Note: the PDK is modified. The flow below ran on IHP SG13G2 with a modified .lib file, in which the cells' delays, pin capacitances and power were randomly rescaled. The results are therefore not those of the original IHP SG13G2. The other PDK files (.lef, .gds, wire RC) are unchanged.

===== src/rtl/vect_issue_ctrl.sv =====
// Vector issue controller: pops instruction words from a first-word-fall-through
// FIFO, handles vector-length configuration words, and issues each vector
// operation to the lanes as a series of LANES-wide element groups.
//
// Ports:
//   clk_i          clock, all state updates on the rising edge
//   rst_i          asynchronous active-high reset
//   instr_i        FIFO head word (valid while buf_empty_i=0)
//   buf_empty_i    FIFO empty
//   buf_read_o     one-cycle FIFO pop strobe (combinational from state/inputs)
//   lane_ready_i   lanes accept the current element group
//   flush_i        synchronous abort of the instruction in flight
//   issue_valid_o  element group valid to lanes
//   instr_o        latched instruction being issued
//   lane_en_o      per-lane element enable
//   elem_base_o    element index of lane 0 in the current group
//   last_o         current group is the final group
//   vl_o           current vector length
//   busy_o         controller in ISSUE
module vect_issue_ctrl #(
    parameter int unsigned INSTR_WIDTH = 32,
    parameter int unsigned LANES       = 4,
    parameter int unsigned VLMAX       = 32
) (
    input  logic                   clk_i,
    input  logic                   rst_i,
    input  logic [INSTR_WIDTH-1:0] instr_i,
    input  logic                   buf_empty_i,
    output logic                   buf_read_o,
    input  logic                   lane_ready_i,
    input  logic                   flush_i,
    output logic                   issue_valid_o,
    output logic [INSTR_WIDTH-1:0] instr_o,
    output logic [LANES-1:0]       lane_en_o,
    output logic [5:0]             elem_base_o,
    output logic                   last_o,
    output logic [5:0]             vl_o,
    output logic                   busy_o
);

    localparam int unsigned LANE_SHIFT = $clog2(LANES);
    localparam logic [5:0]  VLMAX_W    = 6'(VLMAX);
    localparam logic [6:0]  LANES_W    = 7'(LANES);

    typedef enum logic {
        IDLE  = 1'b0,
        ISSUE = 1'b1
    } state_t;

    state_t                 state;
    logic [5:0]             vl;
    logic [5:0]             group;
    logic [INSTR_WIDTH-1:0] instr;

    logic                   in_issue_c;
    logic                   pop_c;
    logic                   is_cfg_c;
    logic [5:0]             cfg_vl_c;
    logic [5:0]             base_c;
    logic                   last_c;
    logic [LANES-1:0]       lane_en_c;

    // Pop only from IDLE; flush and reset both suppress it.
    assign in_issue_c = (state == ISSUE);
    assign pop_c      = !in_issue_c && !buf_empty_i && !flush_i && !rst_i;
    assign is_cfg_c   = instr_i[31];
    assign cfg_vl_c   = (instr_i[25:20] > VLMAX_W) ? VLMAX_W : instr_i[25:20];

    // Group geometry; 7-bit sums so base+LANES cannot wrap.
    assign base_c = 6'(group << LANE_SHIFT);
    assign last_c = (7'(base_c) + LANES_W) >= 7'(vl);

    always_comb begin
        lane_en_c = '0;
        for (int unsigned i = 0; i < LANES; i++) begin
            lane_en_c[i] = (7'(base_c) + 7'(i)) < 7'(vl);
        end
    end

    // Controller state: decode on pop, walk groups while issuing.
    always_ff @(posedge clk_i or posedge rst_i) begin
        if (rst_i) begin
            state <= IDLE;
            vl    <= '0;
            group <= '0;
            instr <= '0;
        end else begin
            case (state)
                IDLE: begin
                    if (pop_c) begin
                        if (is_cfg_c) begin
                            vl <= cfg_vl_c;
                        end else if (vl != 6'd0) begin
                            instr <= instr_i;
                            group <= '0;
                            state <= ISSUE;
                        end
                    end
                end
                ISSUE: begin
                    if (flush_i) begin
                        state <= IDLE;
                    end else if (lane_ready_i) begin
                        if (last_c) begin
                            state <= IDLE;
                        end else begin
                            group <= group + 6'd1;
                        end
                    end
                end
                default: state <= IDLE;
            endcase
        end
    end

    // Issue outputs are decoded from registers and forced to zero outside ISSUE.
    assign buf_read_o    = pop_c;
    assign issue_valid_o = in_issue_c;
    assign busy_o        = in_issue_c;
    assign elem_base_o   = in_issue_c ? base_c : 6'd0;
    assign lane_en_o     = in_issue_c ? lane_en_c : '0;
    assign last_o        = in_issue_c && last_c;
    assign vl_o          = vl;
    assign instr_o       = instr;

endmodule


===== config.mk =====
export PLATFORM = ihp-sg13g2
export DESIGN_NAME = vect_issue_ctrl
export DESIGN_NICKNAME = d
export VERILOG_FILES = /design/src/rtl/vect_issue_ctrl.sv
export SDC_FILE = /design/constraint.sdc
export NUM_CORES = 1
export LEC_CHECK = 0
export ABC_CLOCK_PERIOD_IN_PS = 1750
export BUFFER_PORTS_ARGS = -buffer_cell sg13g2_buf_2
export CAP_MARGIN = 5
export CORE_ASPECT_RATIO = 0.6
export CORE_MARGIN = 20
export CORE_UTILIZATION = 41
export DETAILED_ROUTE_END_ITERATION = 6
export LIB_FILES = /design/modified/sg13g2_stdcell_typ_1p20V_25C.lib
export PLACE_DENSITY = 0.8
export SETUP_SLACK_MARGIN = 0.5
export SYNTH_ARGS = -nofsm -noshare
export SYNTH_HDL_FRONTEND = slang
export SYNTH_SLANG_ARGS = --single-unit

===== constraint.sdc =====
create_clock -name clk_i -period 1.75 [get_ports clk_i]
set_input_delay 0.175 -clock clk_i [delete_from_list [all_inputs] [get_ports clk_i]]
set_output_delay 0.175 -clock clk_i [all_outputs]
set_load 0.01 [all_outputs]

===== ihp-sg13g2_excerpts/config.mk =====
# From ihp-sg13g2/config.mk (excerpt)
# A value set with ?= is a default, which the design's own settings replace.
export DONT_USE_CELLS += \
sg13g2_lgcp_1 \
sg13g2_sighold \
sg13g2_slgcp_1 \
sg13g2_dfrbp_2
export CORE_MARGIN ?= 17.5
export PLACE_DENSITY ?= 0.65
export MIN_ROUTING_LAYER    ?= Metal2
export MAX_ROUTING_LAYER    ?= Metal5

===== ihp-sg13g2_excerpts/tech.lef =====
# From ihp-sg13g2/lef/sg13g2_tech.lef (excerpt)
LAYER Metal2
  TYPE ROUTING ;
  DIRECTION VERTICAL ;
  PITCH 0.48 ;
  WIDTH 0.20 ;
END Metal2
LAYER Metal3
  TYPE ROUTING ;
  DIRECTION HORIZONTAL ;
  PITCH 0.42 ;
  WIDTH 0.20 ;
END Metal3
LAYER Metal4
  TYPE ROUTING ;
  DIRECTION VERTICAL ;
  PITCH 0.48 ;
  WIDTH 0.20 ;
END Metal4
LAYER Metal5
  TYPE ROUTING ;
  DIRECTION HORIZONTAL ;
  PITCH 0.42 ;
  WIDTH 0.20 ;
END Metal5
# From ihp-sg13g2/lef/sg13g2_stdcell.lef (excerpt)
SITE CoreSite
  CLASS CORE ;
  SIZE 0.48 BY 3.78 ;
END CoreSite

===== ihp-sg13g2_excerpts/setRC.tcl =====
# From ihp-sg13g2/setRC.tcl (excerpt)
# Resistance in kohm and capacitance in pF, per um of wire. Final timing uses extracted values instead.
set_layer_rc -layer Metal2 -resistance 2.53519E-03 -capacitance 1.69121E-04
set_layer_rc -layer Metal3 -resistance 1.54329E-03 -capacitance 1.82832E-04
set_layer_rc -layer Metal4 -resistance 6.31424E-04 -capacitance 1.66454E-04
set_layer_rc -layer Metal5 -resistance 6.84051E-04 -capacitance 8.57431E-05
set_wire_rc -signal -resistance 2.07259E-03 -capacitance 1.73072E-04
set_wire_rc -clock -resistance 2.48603E-03 -capacitance 1.44812E-04

===== ihp-sg13g2_excerpts/modified/cells.lib =====
/* modified .lib (not the original values) */
/* Excerpt of the modified library that the flow read. It holds, for a selection of cell families,
   the type with the most total area after synthesis of the first run. Some cells of the worst setup
   path after synthesis of the first run are included. Some of that path's arcs have their delay
   table, with only the index points near the path's slews and loads. Of an arc's conditions, only
   those that set its delay on the path are kept. The other tables are samples, cut to their first
   index points. Everything else is left out. */
/* /design/modified/sg13g2_stdcell_typ_1p20V_25C.lib (modified) */
library (sg13g2_stdcell_typ_1p20V_25C) {
  delay_model : table_lookup;
  capacitive_load_unit (1,pf);
  leakage_power_unit : "1pW";
  time_unit : "1ns";
  voltage_unit : "1V";
  nom_voltage : 1.2;
  power_lut_template (POWER_7x7ds1) {
    variable_1 : input_transition_time;
    variable_2 : total_output_net_capacitance;
  }
  lu_table_template (TIMING_DELAY_7x7ds1) {
    variable_1 : input_net_transition;
    variable_2 : total_output_net_capacitance;
  }
  power_lut_template (passive_POWER_7x1ds1) {
    variable_1 : input_transition_time;
  }
  cell (sg13g2_a21oi_1) {
    area : 9.072;
    cell_leakage_power : 148.82;
    pin (Y) {
      direction : "output";
      function : "!((A1*A2)+B1)";
    }
    pin (A1) {
      direction : "input";
      capacitance : 0.00265225;
    }
    pin (A2) {
      direction : "input";
      capacitance : 0.00268355;
    }
    pin (B1) {
      direction : "input";
      capacitance : 0.0025329;
    }
  }
  cell (sg13g2_a21oi_2) {
    area : 14.5152;
    pin (Y) {
      direction : "output";
      function : "!((A1*A2)+B1)";
      timing () {
        related_pin : "B1";
        timing_sense : negative_unate;
        timing_type : combinational;
        when : "(A1 * !A2)";
        cell_rise (TIMING_DELAY_7x7ds1) {
          index_1 ("0.0186, 0.0966, 0.174");
          index_2 ("0.001, 0.0468, 0.078");
          values ( \
            "0.051857, 0.228585, 0.345374", \
            "0.08521, 0.27404, 0.391129", \
            "0.104708, 0.317772, 0.436223" \
          );
        }
      }
    }
    pin (A1) {
      direction : "input";
      capacitance : 0.00511548;
    }
    pin (A2) {
      direction : "input";
      capacitance : 0.00535065;
    }
    pin (B1) {
      direction : "input";
      capacitance : 0.0049633;
    }
  }
  cell (sg13g2_and2_1) {
    area : 9.072;
    cell_leakage_power : 357.786;
    pin (X) {
      direction : "output";
      function : "(A*B)";
      timing () {
        related_pin : "A";
        timing_sense : positive_unate;
        timing_type : combinational;
        cell_rise (TIMING_DELAY_7x7ds1) {
          index_1 ("0.0186, 0.0966");
          index_2 ("0.001, 0.0234");
          values ( \
            "0.0603307, 0.122925", \
            "0.0896234, 0.153103" \
          );
        }
      }
    }
    pin (A) {
      direction : "input";
      capacitance : 0.00264426;
    }
    pin (B) {
      direction : "input";
      capacitance : 0.00263756;
    }
  }
  cell (sg13g2_buf_16) {
    area : 45.36;
    cell_leakage_power : 3186.4;
    pin (X) {
      direction : "output";
      function : "A";
    }
    pin (A) {
      direction : "input";
      capacitance : 0.0179024;
    }
  }
  cell (sg13g2_buf_4) {
    area : 14.5152;
    pin (X) {
      direction : "output";
      function : "A";
      timing () {
        related_pin : "A";
        timing_sense : positive_unate;
        timing_type : combinational;
        cell_fall (TIMING_DELAY_7x7ds1) {
          index_1 ("0.0186, 0.0966");
          index_2 ("0.001, 0.0936");
          values ( \
            "0.057449, 0.116514", \
            "0.0918575, 0.151851" \
          );
        }
      }
    }
    pin (A) {
      direction : "input";
      capacitance : 0.00388726;
    }
  }
  cell (sg13g2_dfrbpq_1) {
    area : 48.9888;
    cell_leakage_power : 929.139;
    pin (Q) {
      direction : "output";
      function : "IQ";
      timing () {
        related_pin : "CLK";
        timing_sense : non_unate;
        timing_type : rising_edge;
        cell_fall (TIMING_DELAY_7x7ds1) {
          index_1 ("0.0186, 0.0966");
          index_2 ("0.001, 0.0234, 0.039, 0.0648");
          values ( \
            "0.251485, 0.340862, 0.397282, 0.4904", \
            "0.312787, 0.40237, 0.459013, 0.552083" \
          );
        }
      }
    }
    pin (CLK) {
      direction : "input";
      capacitance : 0.00232653;
      internal_power () {
        rise_power (passive_POWER_7x1ds1) {
          index_1 ("0.0186, 0.0966, 0.174");
          values ( \
            "0.00662808, 0.0063963, 0.00641214" \
          );
        }
      }
    }
    pin (D) {
      direction : "input";
      capacitance : 0.00119248;
    }
    pin (RESET_B) {
      direction : "input";
      capacitance : 0.00427279;
    }
    ff (IQ,IQN) {
      clear : "RESET_B'";
      clocked_on : "CLK";
      next_state : "D";
    }
  }
  cell (sg13g2_inv_1) {
    area : 5.4432;
    cell_leakage_power : 103.955;
    pin (Y) {
      direction : "output";
      function : "!(A)";
      timing () {
        related_pin : "A";
        timing_sense : negative_unate;
        timing_type : combinational;
        cell_fall (TIMING_DELAY_7x7ds1) {
          index_1 ("0.0966, 0.174, 0.3294, 0.6408");
          index_2 ("0.001, 0.0234, 0.039");
          values ( \
            "0.0615105, 0.182668, 0.240997", \
            "0.0781305, 0.235437, 0.304067", \
            "0.0991506, 0.314402, 0.402935", \
            "0.127978, 0.431043, 0.551" \
          );
        }
      }
    }
    pin (A) {
      direction : "input";
      capacitance : 0.00278143;
    }
  }
  cell (sg13g2_mux2_1) {
    area : 18.144;
    cell_leakage_power : 581.36;
    pin (X) {
      direction : "output";
      function : "(!S*A0)+(S*A1)";
      timing () {
        related_pin : "S";
        timing_sense : negative_unate;
        timing_type : combinational;
        when : "(A0 * !A1)";
        cell_rise (TIMING_DELAY_7x7ds1) {
          index_1 ("0.0186, 0.0966");
          index_2 ("0.001, 0.0234");
          values ( \
            "0.142141, 0.227309", \
            "0.183101, 0.268397" \
          );
        }
      }
      internal_power () {
        related_pin : "S";
        rise_power (POWER_7x7ds1) {
          index_1 ("0.0186, 0.0966");
          index_2 ("0.001, 0.0234, 0.039");
          values ( \
            "0.00608144, 0.00633644, 0.00635486", \
            "0.00602024, 0.00626231, 0.00630144" \
          );
        }
      }
    }
    pin (A0) {
      direction : "input";
      capacitance : 0.00294738;
    }
    pin (A1) {
      direction : "input";
      capacitance : 0.00305769;
    }
    pin (S) {
      direction : "input";
      capacitance : 0.00535333;
    }
  }
  cell (sg13g2_nand2_1) {
    area : 7.2576;
    pin (Y) {
      direction : "output";
      function : "!(A*B)";
      timing () {
        related_pin : "B";
        timing_sense : negative_unate;
        timing_type : combinational;
        cell_fall (TIMING_DELAY_7x7ds1) {
          index_1 ("0.0186, 0.0966, 0.174");
          index_2 ("0.001, 0.0234");
          values ( \
            "0.030503, 0.111512", \
            "0.0519341, 0.143602", \
            "0.0643549, 0.170832" \
          );
        }
      }
    }
    pin (A) {
      direction : "input";
      capacitance : 0.00256848;
    }
    pin (B) {
      direction : "input";
      capacitance : 0.00265053;
    }
  }
  cell (sg13g2_nand2b_1) {
    area : 9.072;
    cell_leakage_power : 201.93;
    pin (Y) {
      direction : "output";
      function : "!(!A_N*B)";
    }
    pin (A_N) {
      direction : "input";
      capacitance : 0.00199554;
    }
    pin (B) {
      direction : "input";
      capacitance : 0.00269258;
    }
  }
  cell (sg13g2_nor2b_1) {
    area : 9.072;
    cell_leakage_power : 225.346;
    pin (Y) {
      direction : "output";
      function : "!(A+!B_N)";
    }
    pin (A) {
      direction : "input";
      capacitance : 0.00289425;
    }
    pin (B_N) {
      direction : "input";
      capacitance : 0.00224327;
    }
  }
  cell (sg13g2_nor4_2) {
    area : 21.7728;
    pin (Y) {
      direction : "output";
      function : "!(A+B+C+D)";
      timing () {
        related_pin : "A";
        timing_sense : negative_unate;
        timing_type : combinational;
        cell_rise (TIMING_DELAY_7x7ds1) {
          index_1 ("0.0186, 0.0966, 0.174");
          index_2 ("0.001, 0.0468, 0.078");
          values ( \
            "0.159022, 0.552143, 0.815806", \
            "0.195424, 0.589332, 0.853942", \
            "0.219239, 0.617265, 0.882176" \
          );
        }
      }
    }
    pin (A) {
      direction : "input";
      capacitance : 0.00570129;
    }
    pin (B) {
      direction : "input";
      capacitance : 0.00565999;
    }
    pin (C) {
      direction : "input";
      capacitance : 0.00561534;
    }
    pin (D) {
      direction : "input";
      capacitance : 0.00547863;
    }
  }
  cell (sg13g2_o21ai_1) {
    area : 9.072;
    cell_leakage_power : 201.358;
    pin (Y) {
      direction : "output";
      function : "!((A1+A2)*B1)";
      timing () {
        related_pin : "A1";
        timing_sense : negative_unate;
        timing_type : combinational;
        cell_rise (TIMING_DELAY_7x7ds1) {
          index_1 ("0.0186, 0.0966, 0.174");
          index_2 ("0.001, 0.0234");
          values ( \
            "0.0701836, 0.234808", \
            "0.100116, 0.268834", \
            "0.119578, 0.297953" \
          );
        }
      }
      internal_power () {
        related_pin : "B1";
        rise_power (POWER_7x7ds1) {
          index_1 ("0.0186, 0.0966");
          index_2 ("0.001, 0.0234");
          values ( \
            "0.00153626, 0.00200214", \
            "0.00139714, 0.00178803" \
          );
        }
      }
    }
    pin (A1) {
      direction : "input";
      capacitance : 0.00289953;
    }
    pin (A2) {
      direction : "input";
      capacitance : 0.00287292;
    }
    pin (B1) {
      direction : "input";
      capacitance : 0.00276028;
    }
  }
  cell (sg13g2_or2_1) {
    area : 9.072;
    cell_leakage_power : 266.556;
    pin (X) {
      direction : "output";
      function : "(A+B)";
      timing () {
        related_pin : "A";
        timing_sense : positive_unate;
        timing_type : combinational;
        cell_rise (TIMING_DELAY_7x7ds1) {
          index_1 ("0.0186, 0.0966, 0.174");
          index_2 ("0.001, 0.0234");
          values ( \
            "0.0704584, 0.152926", \
            "0.116913, 0.200035", \
            "0.146871, 0.23108" \
          );
        }
      }
    }
    pin (A) {
      direction : "input";
      capacitance : 0.00244406;
    }
    pin (B) {
      direction : "input";
      capacitance : 0.00227415;
    }
  }
  cell (sg13g2_tielo) {
    area : 7.2576;
    cell_leakage_power : 97.1846;
    pin (L_LO) {
      direction : "output";
      function : "0";
    }
  }
  cell (sg13g2_xnor2_1) {
    area : 14.5152;
    cell_leakage_power : 451.859;
    pin (Y) {
      direction : "output";
      function : "!(A^B)";
      timing () {
        related_pin : "A";
        timing_sense : non_unate;
        timing_type : combinational;
        cell_rise (TIMING_DELAY_7x7ds1) {
          index_1 ("0.0186, 0.0966, 0.174");
          index_2 ("0.001, 0.0234");
          values ( \
            "0.084314, 0.288943", \
            "0.127004, 0.338804", \
            "0.153523, 0.381869" \
          );
        }
      }
    }
    pin (A) {
      direction : "input";
      capacitance : 0.00635262;
    }
    pin (B) {
      direction : "input";
      capacitance : 0.00574979;
    }
  }
}

(results with the modified .lib)
# The excerpt's cells in the synthesized netlist of the first run

Cells by type:

| library cell                  | number | area (um^2) |
|---|---|---|
| dfrbpq_1                      | 42     | 2057.5 |
| mux2_1                        | 32     | 580.6 |
| o21ai_1                       | 19     | 172.4 |
| nand2b_1                      | 12     | 108.9 |
| nand2_1                       | 13     | 94.3 |
| and2_1                        | 7      | 63.5 |
| nor2b_1                       | 7      | 63.5 |
| inv_1                         | 10     | 54.4 |
| a21oi_1                       | 5      | 45.4 |
| buf_16                        | 1      | 45.4 |
| buf_4                         | 3      | 43.5 |
| or2_1                         | 4      | 36.3 |
| xnor2_1                       | 2      | 29.0 |
| nor4_2                        | 1      | 21.8 |
| a21oi_2                       | 1      | 14.5 |
| tielo                         | 1      | 7.3 |
| types not in the excerpt (11) | 23     | 235.8 |
| all cells                     | 183    | 3674.0 |

# Worst setup path after synthesis of the first run, arc by arc

No wires, ideal clock.

Kind: reg2reg
Launch clock arrival: 0.0000 ns

Arc by arc:

| library cell | arc    | edge in and out | slew at the input (ns) | fanout | load capacitance (pF) | arc delay (ns) |
|---|---|---|---|---|---|---|
| dfrbpq_1     | CLK->Q | rise->fall      | 0.0000                 | 6      | 0.0260                | 0.3355 |
| nor4_2       | A->Y   | fall->rise      | 0.1408                 | 3      | 0.0156                | 0.3352 |
| inv_1        | A->Y   | rise->fall      | 0.2766                 | 1      | 0.0048                | 0.1255 |
| a21oi_2      | B1->Y  | fall->rise      | 0.0958                 | 3      | 0.0084                | 0.1154 |
| nand2_1      | B->Y   | rise->fall      | 0.0932                 | 1      | 0.0027                | 0.0579 |
| buf_2        | A->X   | fall->fall      | 0.0386                 | 6      | 0.0271                | 0.0971 |
| buf_4        | A->X   | fall->fall      | 0.0496                 | 10     | 0.0530                | 0.1045 |
| mux2_1       | S->X   | fall->rise      | 0.0505                 | 1      | 0.0012                | 0.1596 |

Arrival time: 1.3308 ns
Data required time: 1.5533 ns
Slack: 0.2225 ns

(results with the modified .lib)
==> results of run 1 <==
-- power breakdown --
group | internal [mW] | switching, mW | total [mW]
clock | 0.141 | 0.190 | 0.331
sequential | 1.05 | 0.135 | 1.18
combinational | 0.322 | 0.384 | 0.707
-- layout by cell type, fill, tap and decap left out, drive strengths merged --
cell type	synthesis	routed
o21ai	19	19
nand2	13	13
nor2b	7	7
nand2b	12	12
nor2	4	4
dfrbpq	42	42
or2	4	4
and4	1	1
and2	8	8
tielo	1	3
and3	1	1
xnor2	2	2
inv	10	10
nand3	1	1
a21oi	6	6
buf	12	151
nor4	3	3
a22oi	3	3
a221oi	2	2
mux2	32	32
-- metrics by stage --
| stage | hold slack (ns) | setup slack [ns] |
|---|---|---|
| finish | 0.162 | 0.000765 |
| global route | 0.155 | -0.0960 |
| CTS | 0.148 | 0.130 |
| detailed placement | 0.375 | 0.135 |
| global placement | 0.372 | 0.160 |
| floorplan | 0.303 | 0.292 |
-- cell usage after synthesis, types with 4 or more instances --
cell / instances / area (sq um)
sg13g2_nand2b_1: 12 / 109
sg13g2_inv_1: 10 / 54.4
sg13g2_buf_1: 6 / 43.5
sg13g2_or2_1: 4 / 36.3
sg13g2_nor2b_1: 7 / 63.5
sg13g2_o21ai_1: 19 / 172
sg13g2_a21oi_1: 5 / 45.4
sg13g2_dfrbpq_1: 42 / 2060
sg13g2_nand2_1: 13 / 94.3
sg13g2_mux2_1: 32 / 581
sg13g2_nor2_1: 4 / 29.0
sg13g2_and2_1: 7 / 63.5
-- layout make-up --
class | count | area, sq um
multi-input cells | 118 | 1440
inverters | 10 | 59.9
fillers | 417 | 3090
tie cells | 3 | 21.8
flip-flops and latches | 42 | 2070
clock buffers | 15 | 174
repair buffers | 136 | 1430
-- registers in the layout, indices dropped and copies added (netlist names) --
register and count:
busy_o 1, group 4, vl_o 6, instr_o 31
-- logic make-up (layout without fill, tap and decap cells) --
kind of cell / after synthesis / in the layout / synth area share (%)
muxes: 32 / 32 / 15.8
other: 1 / 3 / 0.198
xor gates and xnor gates: 2 / 2 / 0.790
AOI/OAI and AO/OA: 30 / 30 / 8.00
DFF: 42 / 42 / 56.0
and+or+nand+nor: 54 / 54 / 13.2
buffers and inverters: 22 / 161 / 5.98
-- metal layers --
layer	global-route usage, %	routed length [um]
Metal3	11.1	4060
Metal2	16.3	4450
Metal5	0	0
Metal4	0	454
-- final timing paths --
path	endpoint	slack (ns)	startpoint	cells past startpoint
min reg2reg	instr_o[13]	0.49	instr_o[13]	1
max in group asynchronous	instr_o[19]	0.98	rst_i	4
max reg2reg	group[1]	0.0008	group[0]	8
max	group[1]	0.0008	group[0]	8
min in group asynchronous	group[2]	0.33	rst_i	2
min	vl_o[4]	0.16	instr_i[24]	3
-- worst min-delay path: stages --
cell and delay, ns:
sg13g2_buf_2 0.06, sg13g2_nand2b_1 0.03, sg13g2_o21ai_1 0.05
-- repair_timing --
item,CTS,global route
endpoints found under the hold margin,0,0
pin swaps,9,11
setup endpoints to repair,41,52
resized for setup,31,15
setup buffers,25,6
==> results by stage, run 1 <==
Power and ir drop:
- The leakage power is 427 nW.
- After layout, the design draws a total of 2.22 mW.
- For this design the ratio of total power to cell area is roughly 430 nW/um^2.
- IR analysis of the VDD net gives a maximum drop of 0.00552 V.

Placed design:
- Port buffering added 85 buffers.
- Once placement finished, the instance area stood at 4470 sq um.
- The number of placed instances, taps included is 278.
- The half-perimeter wire length after detailed placement is 6640 um.
- At the end of routability-driven placement, the weighted congestion stood at approximately 0.55.

Die:
- Row generation in the floorplan step produced 18 rows.
- The standard cell core area is slightly above 8000 sq um.
- For this design the top-level I/O count stands at 89.
- The die width is between 150 and 200 um.
- The initial utilization of the core area, before any placement, comes to 44.3%.
- The height of the chip is approximately 110 um.
- The design received a total of 0 well taps at floorplan.
- The full die area is 18400 sq um.

STA:
- The post-route clock skew is approximately 0.0050 ns.
- The total count of max-transition violations in the final report is 0.
- The final hold violation count is 0.
- At the pin with the least slew margin, the transition time is approximately 0.25 ns.
- The number of max-fanout violations in the final report is 0.
- The final critical delay including setup and external delays is ~1.7 ns.
- The final worst-path cycle share is 100%.
- Setup violations remaining at the end of the flow were counted as 0.
- The relative slew slack is between 80% and 90%.
- In the final timing run, aggregate negative setup slack is 0 ns.
- Setup repair after global routing could not meet its margin everywhere.
- Static timing analysis puts the maximum clock frequency at approximately 0.57 GHz.

Cells and area:
- In the final layout, the share of cells above drive strength 1 is between 40 and 50%.
- The repair_antennas step left the layout with diodes totalling 0.
- The net count of the finished layout is around 360.
- The count of cells in the finished layout, fillers not included, comes to approximately 320.
- The finished cells cover roughly 5200 sq um.
- Compared with the post-synthesis result, the final layout area differs by 41.6%.
- For this run, the share of the core covered by cells in the final layout is 62.7%.

Global routing:
- The global-route usage over all layers is about 6.7%.
- The via count of the first global-routing pass is around 1900.
- The global-route wire length before repair is 13200 um.
- The initial antenna violation count is 0.
- The global route total overflow is 0.
- Entering global routing, the biggest net connects 9 pins.

Worst setup path:
- The required time reported for the critical path endpoint is 1.72 ns.
- The number of buffer and inverter stages on the critical path is 2.
- Among cell families on the critical path, the largest total delay comes from compound AO/OA/AOI/OAI gates.
- The nature of the critical path endpoint is a register.
- In this run the worst path has a maximum fanout of 4.
- The worst setup path is of the reg2reg kind.
- The signal on the critical path passes through buf_2 > and2_2 > a221oi_1 > buf_2 > and4_1 > o21ai_1 > or2_1 > a221oi_1.
- The longest individual stage delay on the worst path is around 0.34 ns.
- The cell with the largest stage delay on the worst path is sg13g2_dfrbpq_2.
- The arrival time of data at the critical path endpoint is 1.72 ns.
- STA classifies the critical path startpoint as a register.

Clock tree:
- TritonCTS built the clock tree.
- The cell chosen for the clock root is sg13g2_buf_4.
- For this design, the sink count on the clock tree is 42.
- At the later pin of the worst-skew pair, clock insertion delay measures around 0.21 ns.
- For this design, the CTS-stage hold fixing added 0 buffers.
- The total CTS buffers is 9.
- The post-CTS clock slew at the launch and capture registers of the worst setup and hold paths is approximately 0.04 ns.
- The maximum clock insertion buffer count is 2.
- The number of H-tree levels is 3.

Synthesis:
- Sequential elements use 56.0% of the synthesized area.
- The number of distinct standard cells referenced by the synthesized netlist is 27.
- The average instance in the mapped netlist occupies approximately 20 sq um.
- The total number of yosys warnings is 1.
- In this run, synthesis produced a sequential element count of 42.
- The cell area that synthesis handed to floorplanning was around 3700 sq um.
- The gate count after technology mapping is between 150 and 200.
- In the synthesized netlist the dominant register cell turns out to be sg13g2_dfrbpq_1.

Detailed routing:
- Before antenna repair, the detailed router went through 4 iterations.
- For this block, the initial DRC count from the detailed router was 45.
- The detail route stage leaves a number of antenna-violating nets equal to 0.
- After detailed routing, the average wire length per cell comes to between 20 and 30 um.
- The detailed-route vias per instance is about 5.4.
- Wires add up to 8970 um.
- After detailed routing, the number of remaining DRC violations is 0.
- The via count is 1755.

Run status:
- The run finished with clean final reports.

Min path:
- The classification of the worst-slack hold path is in2reg.

Job:
- The number of maximum-capacitance violations is 0.
Power figures use the tool's default switching activity.
==> inputs of run 2 (changes only) <==
--- a/config.mk
+++ b/config.mk
@@ -10,10 +10,10 @@
 export CAP_MARGIN = 5
 export CORE_ASPECT_RATIO = 0.6
 export CORE_MARGIN = 20
-export CORE_UTILIZATION = 41
+export CORE_UTILIZATION = 49
 export DETAILED_ROUTE_END_ITERATION = 6
 export LIB_FILES = /design/modified/sg13g2_stdcell_typ_1p20V_25C.lib
-export PLACE_DENSITY = 0.8
+export PLACE_DENSITY = 0.92
 export SETUP_SLACK_MARGIN = 0.5
 export SYNTH_ARGS = -nofsm -noshare
 export SYNTH_HDL_FRONTEND = slang
(results with the modified .lib)
==> run 2 against run 1 <==
  * The flow now finishes with violations (negative setup slack)
  * Flip-flop and latch count is the same
  * Die area shrank 12%
  * Via count grew 6.4%
  * Largest power group unchanged
==> results by stage, run 2 (synthesis gave the netlist of run 1 again) <==
STA:
- Across the routed clock network, the largest skew measured is 0.00392 ns.
- Setup repair after global routing could not meet its margin everywhere.
- The number of max-fanout violations in the final report is 0.
- The final worst-path cycle share is 101%.
- Subtracting the final worst setup slack from the clock period gives about 1.8 ns.
- The relative slew slack is about nine tenths.
- The total count of max-transition violations in the final report was 0.
- Based on the critical path, the design can be clocked at up to about 0.57 GHz.
- The number of setup violations in the final report is 1.
- The worst path setup slack after routing is -0.0124 ns.
- At the pin with the least slew margin, the transition time is roughly 0.25 ns.
- The final hold violation count is 0.

Detailed routing:
- The post-detailed-route DRC marker count is 0.
- Wires add up to 9010 um.
- After detailed routing, the average wire length per cell comes to roughly 27 um.
- Using the TritonRoute via totals, the vias-per-cell ratio works out to 5.63.
- The detailed router placed approximately 1900 vias in this run.
- The number of antenna-violating nets in the routed design is 0.
- The number of violations reported at the end of detailed-routing iteration 0 is 70.
- The detailed-routing iteration count for the pre-antenna-repair pass is 4.

Power and ir drop:
- Overall power consumption after layout is estimated at between 2 and 2.5 mW.
- In this run the static leakage power is ~300 nW.
- The worst-case IR drop observed on VDD is about 0.0038 V.
- Dividing total power by cell area gives a power density of about 430 nW/um^2.

Die:
- The standard cell core area is just over 7000 sq um.
- The tap cell count is 0.
- Measured along the x axis, the die boundary spans approximately 150 um.
- The initial utilization of the core area, before any placement, comes to about 51%.
- The die covers 16300 sq um.
- The row count is 17.
- The height of the chip is 107 um.
- During I/O placement, the number of pins put on the boundary was 89.

Clock tree:
- Counting the buffers created by CTS gives 9.
- The number of sinks driven by the clock tree is 42.
- Clock-pin slew was measured on the worst setup and hold paths at 0.04 ns.
- The number of hold buffers added after CTS is 0.
- The maximum clock insertion buffer count is 2.
- The clock tree synthesis step divided the H-tree into 3 levels.
- TritonCTS built the clock tree.
- CTS placed an instance of sg13g2_buf_4 at the clock tree root.
- At the later pin of the worst-skew pair, clock insertion delay measures around 0.21 ns.

Run status:
- The flow ran to the end, but the final reports show violations.
- The final reports fail on negative setup slack.

Global routing:
- The via count of the first global-routing pass came to between 1500 and 2000.
- The first global-routing pass estimated 13000 um of wire.
- The global route total overflow is 0.
- The global-route usage over all layers is under 10%.
- The initial antenna violation count is 0.
- The maximum number of pins on one net before global-route repair is 9.

Placed design:
- The half-perimeter wire length after detailed placement is between 6000 and 7000 um.
- The weighted congestion reported at the end of routability-driven placement is 0.565.
- Input and output buffers added on the ports amount to 85.
- The number of placed instances, taps included is approximately 280.

Cells and area:
- The repair_antennas step left the layout with diodes totalling 0.
- Excluding fillers, the count of instances in the completed layout stands at 332.
- In the final layout, the share of cells above drive strength 1 is slightly above 40%.
- The register with the most flip-flops in the layout has 31 of them.
- The footprint of the flip-flops and latches is roughly 2100 sq um.
- After the last flow step, the layout net total stands at roughly 360.
- Cells fill around 72% of the core in the end.
- The multi-input combinational cells in the finished layout cover a total of between 1000 and 1500 sq um.
- The post-synthesis to final-layout area growth is 40.7%.
- The filler cell count is around 320.
- Leaving out fill and tap cells, the most frequent cells in the layout are 94 x sg13g2_buf_2, 49 x sg13g2_buf_1, 33 x sg13g2_dfrbpq_1.
- Leaving out fill and tap cells, the most frequent cell in the layout is sg13g2_buf_2.

Min path:
- The classification of the worst-slack hold path is in2reg.

Worst setup path:
- The nature of the critical path endpoint is an output port.
- The required time reported for the critical path endpoint is approximately 1.6 ns.
- The element type at the critical path start is a register.
- STA puts the critical path data arrival time at roughly 1.6 ns.
- Setup slack on the worst reg-to-reg path comes out at 0 ns.
- The startpoint-to-endpoint class of the critical path is reg2out.
- In this run the worst path has a maximum fanout of 5.

Job:
- The tool flagged a number of max-cap violations equal to 0.
run 2: area by class of cell:
type                    instances  share of cell area, %
flip-flops and latches         42                   40.1
tie cells                       3                  0.421
repair buffers                143                   26.9
clock buffers                  16                   3.51
multi-input cells             118                   27.9
inverters                      10                   1.16
run 2: path summary, 6_finish.rpt:
kind / startpoint / end / cells past startpoint
worst max-delay path: group[1] / last_o / 9
worst min-delay path: instr_i[21] / vl_o[1] / 3
worst max register to register: group[1] / group[1] / 8
worst min register to register: instr_o[9] / instr_o[9] / 1
max in group asynchronous: rst_i / instr_o[2] / 4
min in group asynchronous: rst_i / busy_o / 2
run 2: per-layer routing:
| metal | track usage [%] | up-vias | routed length (um) | share of wire (%) |
|---|---|---|---|---|
| Metal2 | 18.1 | 852 | 4280 | 47 |
| Metal3 | 12.3 | 73 | 4260 | 47 |
| Metal5 | 0 | - | 0 | 0 |
| Metal1 | - | 943 | - | - |
| Metal4 | 0 | 0 | 472 | 5.2 |
run 2: timing repair:
item	in CTS	in global routing
gates resized for setup	29	4
pin swaps	9	6
setup buffers	25	13
endpoints found under the setup margin	41	48
endpoints found under the hold margin	0	0
run 2: stage by stage:
stage	setup WS, ns	instance area [sq um]	hold WS [ns]	setup TNS, ns
floorplan	0.292	3740	0.303	0
global placement	0.158	4490	0.373	0
detailed placement	0.0385	4490	0.379	0
CTS	0.104	5060	0.148	0
global route	-0.102	5170	0.148	-0.527
finish	-0.0124	5170	0.162	-0.0124
run 2: report_power, final:
part	switching [mW]	total, mW	internal [mW]
registers	0.137	1.18	1.05
logic	0.389	0.713	0.324
clock network	0.204	0.349	0.145
run 2: worst max-delay path: stages, from the launching register on:
cell and delay, ns:
sg13g2_dfrbpq_2 0.34, sg13g2_buf_1 0.09, sg13g2_xnor2_1 0.16, sg13g2_a22oi_1 0.17, sg13g2_a22oi_1 0.14, sg13g2_buf_2 0.11
sg13g2_buf_1 0.07, sg13g2_o21ai_1 0.12, sg13g2_and2_1 0.11, sg13g2_buf_2 0.07
==> inputs of run 3 (changes only) <==
--- a/config.mk
+++ b/config.mk
@@ -5,15 +5,16 @@
 export SDC_FILE = /design/constraint.sdc
 export NUM_CORES = 1
 export LEC_CHECK = 0
+export ABC_AREA = 1
 export ABC_CLOCK_PERIOD_IN_PS = 1750
 export BUFFER_PORTS_ARGS = -buffer_cell sg13g2_buf_2
 export CAP_MARGIN = 5
 export CORE_ASPECT_RATIO = 0.6
 export CORE_MARGIN = 20
-export CORE_UTILIZATION = 49
+export CORE_UTILIZATION = 50
 export DETAILED_ROUTE_END_ITERATION = 6
 export LIB_FILES = /design/modified/sg13g2_stdcell_typ_1p20V_25C.lib
-export PLACE_DENSITY = 0.92
+export PLACE_DENSITY = 0.93
 export SETUP_SLACK_MARGIN = 0.5
 export SYNTH_ARGS = -nofsm -noshare
 export SYNTH_HDL_FRONTEND = slang
(results with the modified .lib)
==> run 3 against run 2 <==
  * The run now ends clean
  * Power decreased by 17%
  * Synthesized area increased by 3.8%
  * Routed wire length decreased by 0.20%
  * Largest cell class unchanged
  * Clock skew increased by 0.0029 ns
  * Critical endpoint is now lane_en_o[2]
  * Highest routed layer unchanged
  * Worst setup slack improved by 0.35 ns
  * Critical path depth unchanged
==> results by stage, run 3 <==
Run status:
- The run finished with clean final reports.

Synthesis:
- In the synthesized netlist, the number of instances is 264.
- The leading cell type by number of instances after synthesis is sg13g2_nand2_1.
- The mean cell area of the mapped netlist is ~14 sq um.
- The sequential fraction of the synthesis area is about 54%.
- Among all flip-flop cells after synthesis, the most frequent one is sg13g2_dfrbpq_1.
- The cell area after synthesis is about 3800 sq um.
- The total number of yosys warnings is 1.
- Of all cell types, the one taking the most synthesized area is sg13g2_dfrbpq_1.
- By area the synthesized netlist is led by sg13g2_dfrbpq_1 54%, sg13g2_nand2_1 15%, sg13g2_o21ai_1 8.8%, sg13g2_inv_1 8.4%, sg13g2_nand3_1 3.3%.
- The flip-flop and latch count after synthesis is 42.
- After synthesis, the largest area contributor takes up 53.9% of total cell area.
- In the synthesized netlist, the cells that appear most often are 81 x sg13g2_nand2_1, 59 x sg13g2_inv_1, 42 x sg13g2_dfrbpq_1.
- The number of distinct standard cells referenced by the synthesized netlist is 19.

STA:
- On the final layout, the worst clock skew is between 0.006 and 0.007 ns.
- Setup repair after global routing could not meet its margin everywhere.
- The final critical delay including setup and external delays is roughly 1.4 ns.
- Measured against its own limit, the worst slew margin works out to ~90%.
- The slew at the pin with the worst max-slew slack is ~0.21 ns.
- In the final timing run, aggregate negative setup slack is 0 ns.
- The total count of max-transition violations in the final report came to 0.
- Hold timing on the final database bottoms out at a slack of approximately 0.17 ns.
- The number of setup violations in the final report is 0.
- The number of max-fanout violations in the final report came to 0.
- In the finished design, the share of the clock period the worst path needs comes to between 80 and 90%.
- Across all setup checks in the final design, the least slack found is 0.341 ns.
- The final hold violation count is 0.
- The top achievable clock speed is slightly above 0.7 GHz.

Cells and area:
- The share of cells above drive strength 1 is between 30% and 40%.
- The register with the most flip-flops in the layout has 31 of them.
- The number of nets in the layout is 432.
- The top cell types in the final layout, fill and taps aside, are 95 x sg13g2_buf_2, 62 x sg13g2_nand2_1, 46 x sg13g2_inv_1.
- The footprint of the flip-flops and latches is a little over 2000 sq um.
- Leaving out fill and tap cells, the most frequent cell in the layout is sg13g2_buf_2.
- The area taken by multi-input logic gates is 1330 sq um.
- The final instance count without filler cells is ~400.
- The filler cell count is between 300 and 400.
- 0 antenna diodes ended up in the layout.
- Compared with the post-synthesis result, the final layout area differs by 37.4%.

Worst setup path:
- The signal on the critical path passes through xnor2_1 > nand3_1 > inv_2 > nand2_2 > nand2_2 > inv_4 > nand2_2 > nand2_2 > buf_8.
- Data arrives at the worst endpoint at between 1 and 1.5 ns.
- Of all nets on the critical path, the largest fanout is 4.
- The setup path with the least slack is of type reg2out.
- STA classifies the critical path startpoint as a register.
- In this run the register-to-register setup slack is ~0.36 ns.
- The cell with the largest stage delay on the worst path is sg13g2_dfrbpq_2.
- The cell seen most often among critical-path stages is sg13g2_nand2_2.
- In this design, the stage delay of the slowest critical-path cell is approximately 0.35 ns.
- STA puts the critical path data required time at ~1.6 ns.
- Counting cells, the worst reg-to-reg path comes to 9.
- The number of buffer and inverter stages on the critical path is 3.
- In this run the critical register-to-register path is launched from vl_o[4].
- STA classifies the critical path endpoint as an output port.
- The cell family with the largest share of critical-path delay is flip-flops.
- The end of the worst register-to-register path is instr_o[11].

Power and ir drop:
- The worst IR drop on VDD is about 0.0033 V.
- Summed over all cells, the static leakage comes to just under 300 nW.
- The power per standard cell area is approximately 360 nW/um^2.

Clock tree:
- The post-CTS clock slew at the launch and capture registers of the worst setup and hold paths is ~0.040 ns.
- TritonCTS built the clock tree.
- The number of H-tree levels is 3.
- In this run the deepest clock path goes through 2 buffers.
- Clock tree synthesis inserted a total of 9 buffers.
- The cell chosen for the clock root is sg13g2_buf_4.
- The clock net in this run drives a total of 42 sinks.
- At the later pin of the worst-skew pair, clock insertion delay measures roughly 0.21 ns.

Job:
- Across the run, the number of max-cap violations was 0.

Placed design:
- Summed over all nets, the half-perimeter wirelength after detailed placement is roughly 6900 um.
- Routability-driven placement finished with a final weighted congestion of 0.568.
- The number of placed instances, taps included is approximately 360.
- Buffers placed on the I/O ports in this run total 85.
- At the placement stage, the worst setup path has a slack of 0.345 ns.

Detailed routing:
- Dividing the detail-routed wire length by the instance count gives roughly 23 um.
- Summed over all nets, wire length on Metal4 after detailed routing comes to ~270 um.
- The number of violations reported at the end of detailed-routing iteration 0 is 76.
- After detailed routing, the number of remaining DRC violations is 0.
- The sum of routed wire length over all layers is between 8000 and 9000 um.
- The detailed-routing iteration count for the pre-antenna-repair pass is 4.
- Once detail routing completed, the nets flagged for antenna violations numbered 0.
- After detailed routing, the wire length on Metal2 is between 4000 and 5000 um.
- The via count is approximately 2000.
- The amount of wire on Metal3 after detailed routing is around 4200 um.
- In the routed layout, each cell is associated on average with a via count of 5.14.

Die:
- Pin placement for this block handled 89 I/O pins.
- The standard cell core area is about 7200 sq um.
- The die width is 153 um.
- During tapcell insertion the tool placed 0 well taps.
- The floorplan step defined a die boundary enclosing about 16000 sq um.
- The row count is 17.
- The die is 108 um tall.
- For this configuration, the core starts out at a cell density of a little over half.

Min path:
- The number of instances on the worst hold path is 3.
- The tightest min-delay check is of the in2reg type.
- The worst hold path begins at instr_i[1].
- The worst hold path terminates at instr_o[1].

Global routing:
- The initial antenna violation count was 0.
- The via count of the first global-routing pass is slightly above 2000.
- Global routing finished with a remaining overflow of 0.
- The maximum number of pins on one net before global-route repair is 9.
- Global routing consumed, over all layers together, 7.26% of the routing resources.
- The global-route wire length before repair is around 13000 um.
-- run 3: routing by layer --
metal,up-vias,part of all wire [%],GRT usage [%]
Metal5,-,0,0
Metal4,0,3.0,0
Metal2,918,50,17.4
Metal3,44,47,12.4
Metal1,1088,-,-
-- run 3: final cells by class --
class	instances	share of cell area, %
tie	3	0.416
timing repair buffer	130	24.7
multi-input combinational	150	25.3
clock buffer	15	3.32
sequential	42	39.6
inverter	59	6.65
-- run 3: cell families (layout without fill, tap and decap cells) --
| logic type | count (synthesis) | after routing | synth area share, % |
|---|---|---|---|
| AND/OR/NAND/NOR | 108 | 108 | 22.4 |
| buffers and inverters | 71 | 204 | 13.0 |
| flip-flops | 42 | 42 | 53.9 |
| AO/OA/AOI/OAI | 39 | 39 | 9.37 |
| XOR/XNOR | 3 | 3 | 1.14 |
| other | 1 | 3 | 0.190 |
-- run 3: tightest hold or removal path: stages --
cell and delay [ns]:
sg13g2_buf_2 0.05, sg13g2_inv_1 0.04, sg13g2_o21ai_1 0.06
-- run 3: worst max-delay path by stage --
stage	to	startpoint	cells past startpoint
6_report	lane_en_o[2]	vl_o[4]	9
5_1_grt	lane_en_o[2]	vl_o[5]	8
4_1_cts	lane_en_o[2]	vl_o[4]	9
3_5_place_dp	instr_o[30]	vl_o[1]	9
3_3_place_gp	group[2]	group[1]	10
2_1_floorplan	instr_o[20]	vl_o[1]	9
-- run 3: timing repair --
| action | CTS | global route |
|---|---|---|
| setup endpoints to repair | 39 | 47 |
| setup buffers | 10 | 16 |
| gates cloned | 0 | 0 |
| hold buffers | 0 | 0 |
| gates resized for setup | 32 | 33 |
| pin swaps | 9 | 18 |
-- run 3: per-stage QoR --
step	area (sq um)	utilization (%)	total power, mW
floorplan	3830	-	1.26
global placement	4580	63.4	1.47
detailed placement	4580	63.4	1.49
CTS	4920	68.1	1.85
global route	5240	72.6	2.00
finish	5240	72.6	1.87
-- run 3: where the power goes --
group	switching (mW)	internal [mW]
sequential	0.0923	0.968
clock	0.195	0.141
combinational	0.292	0.178
total	0.579	1.29
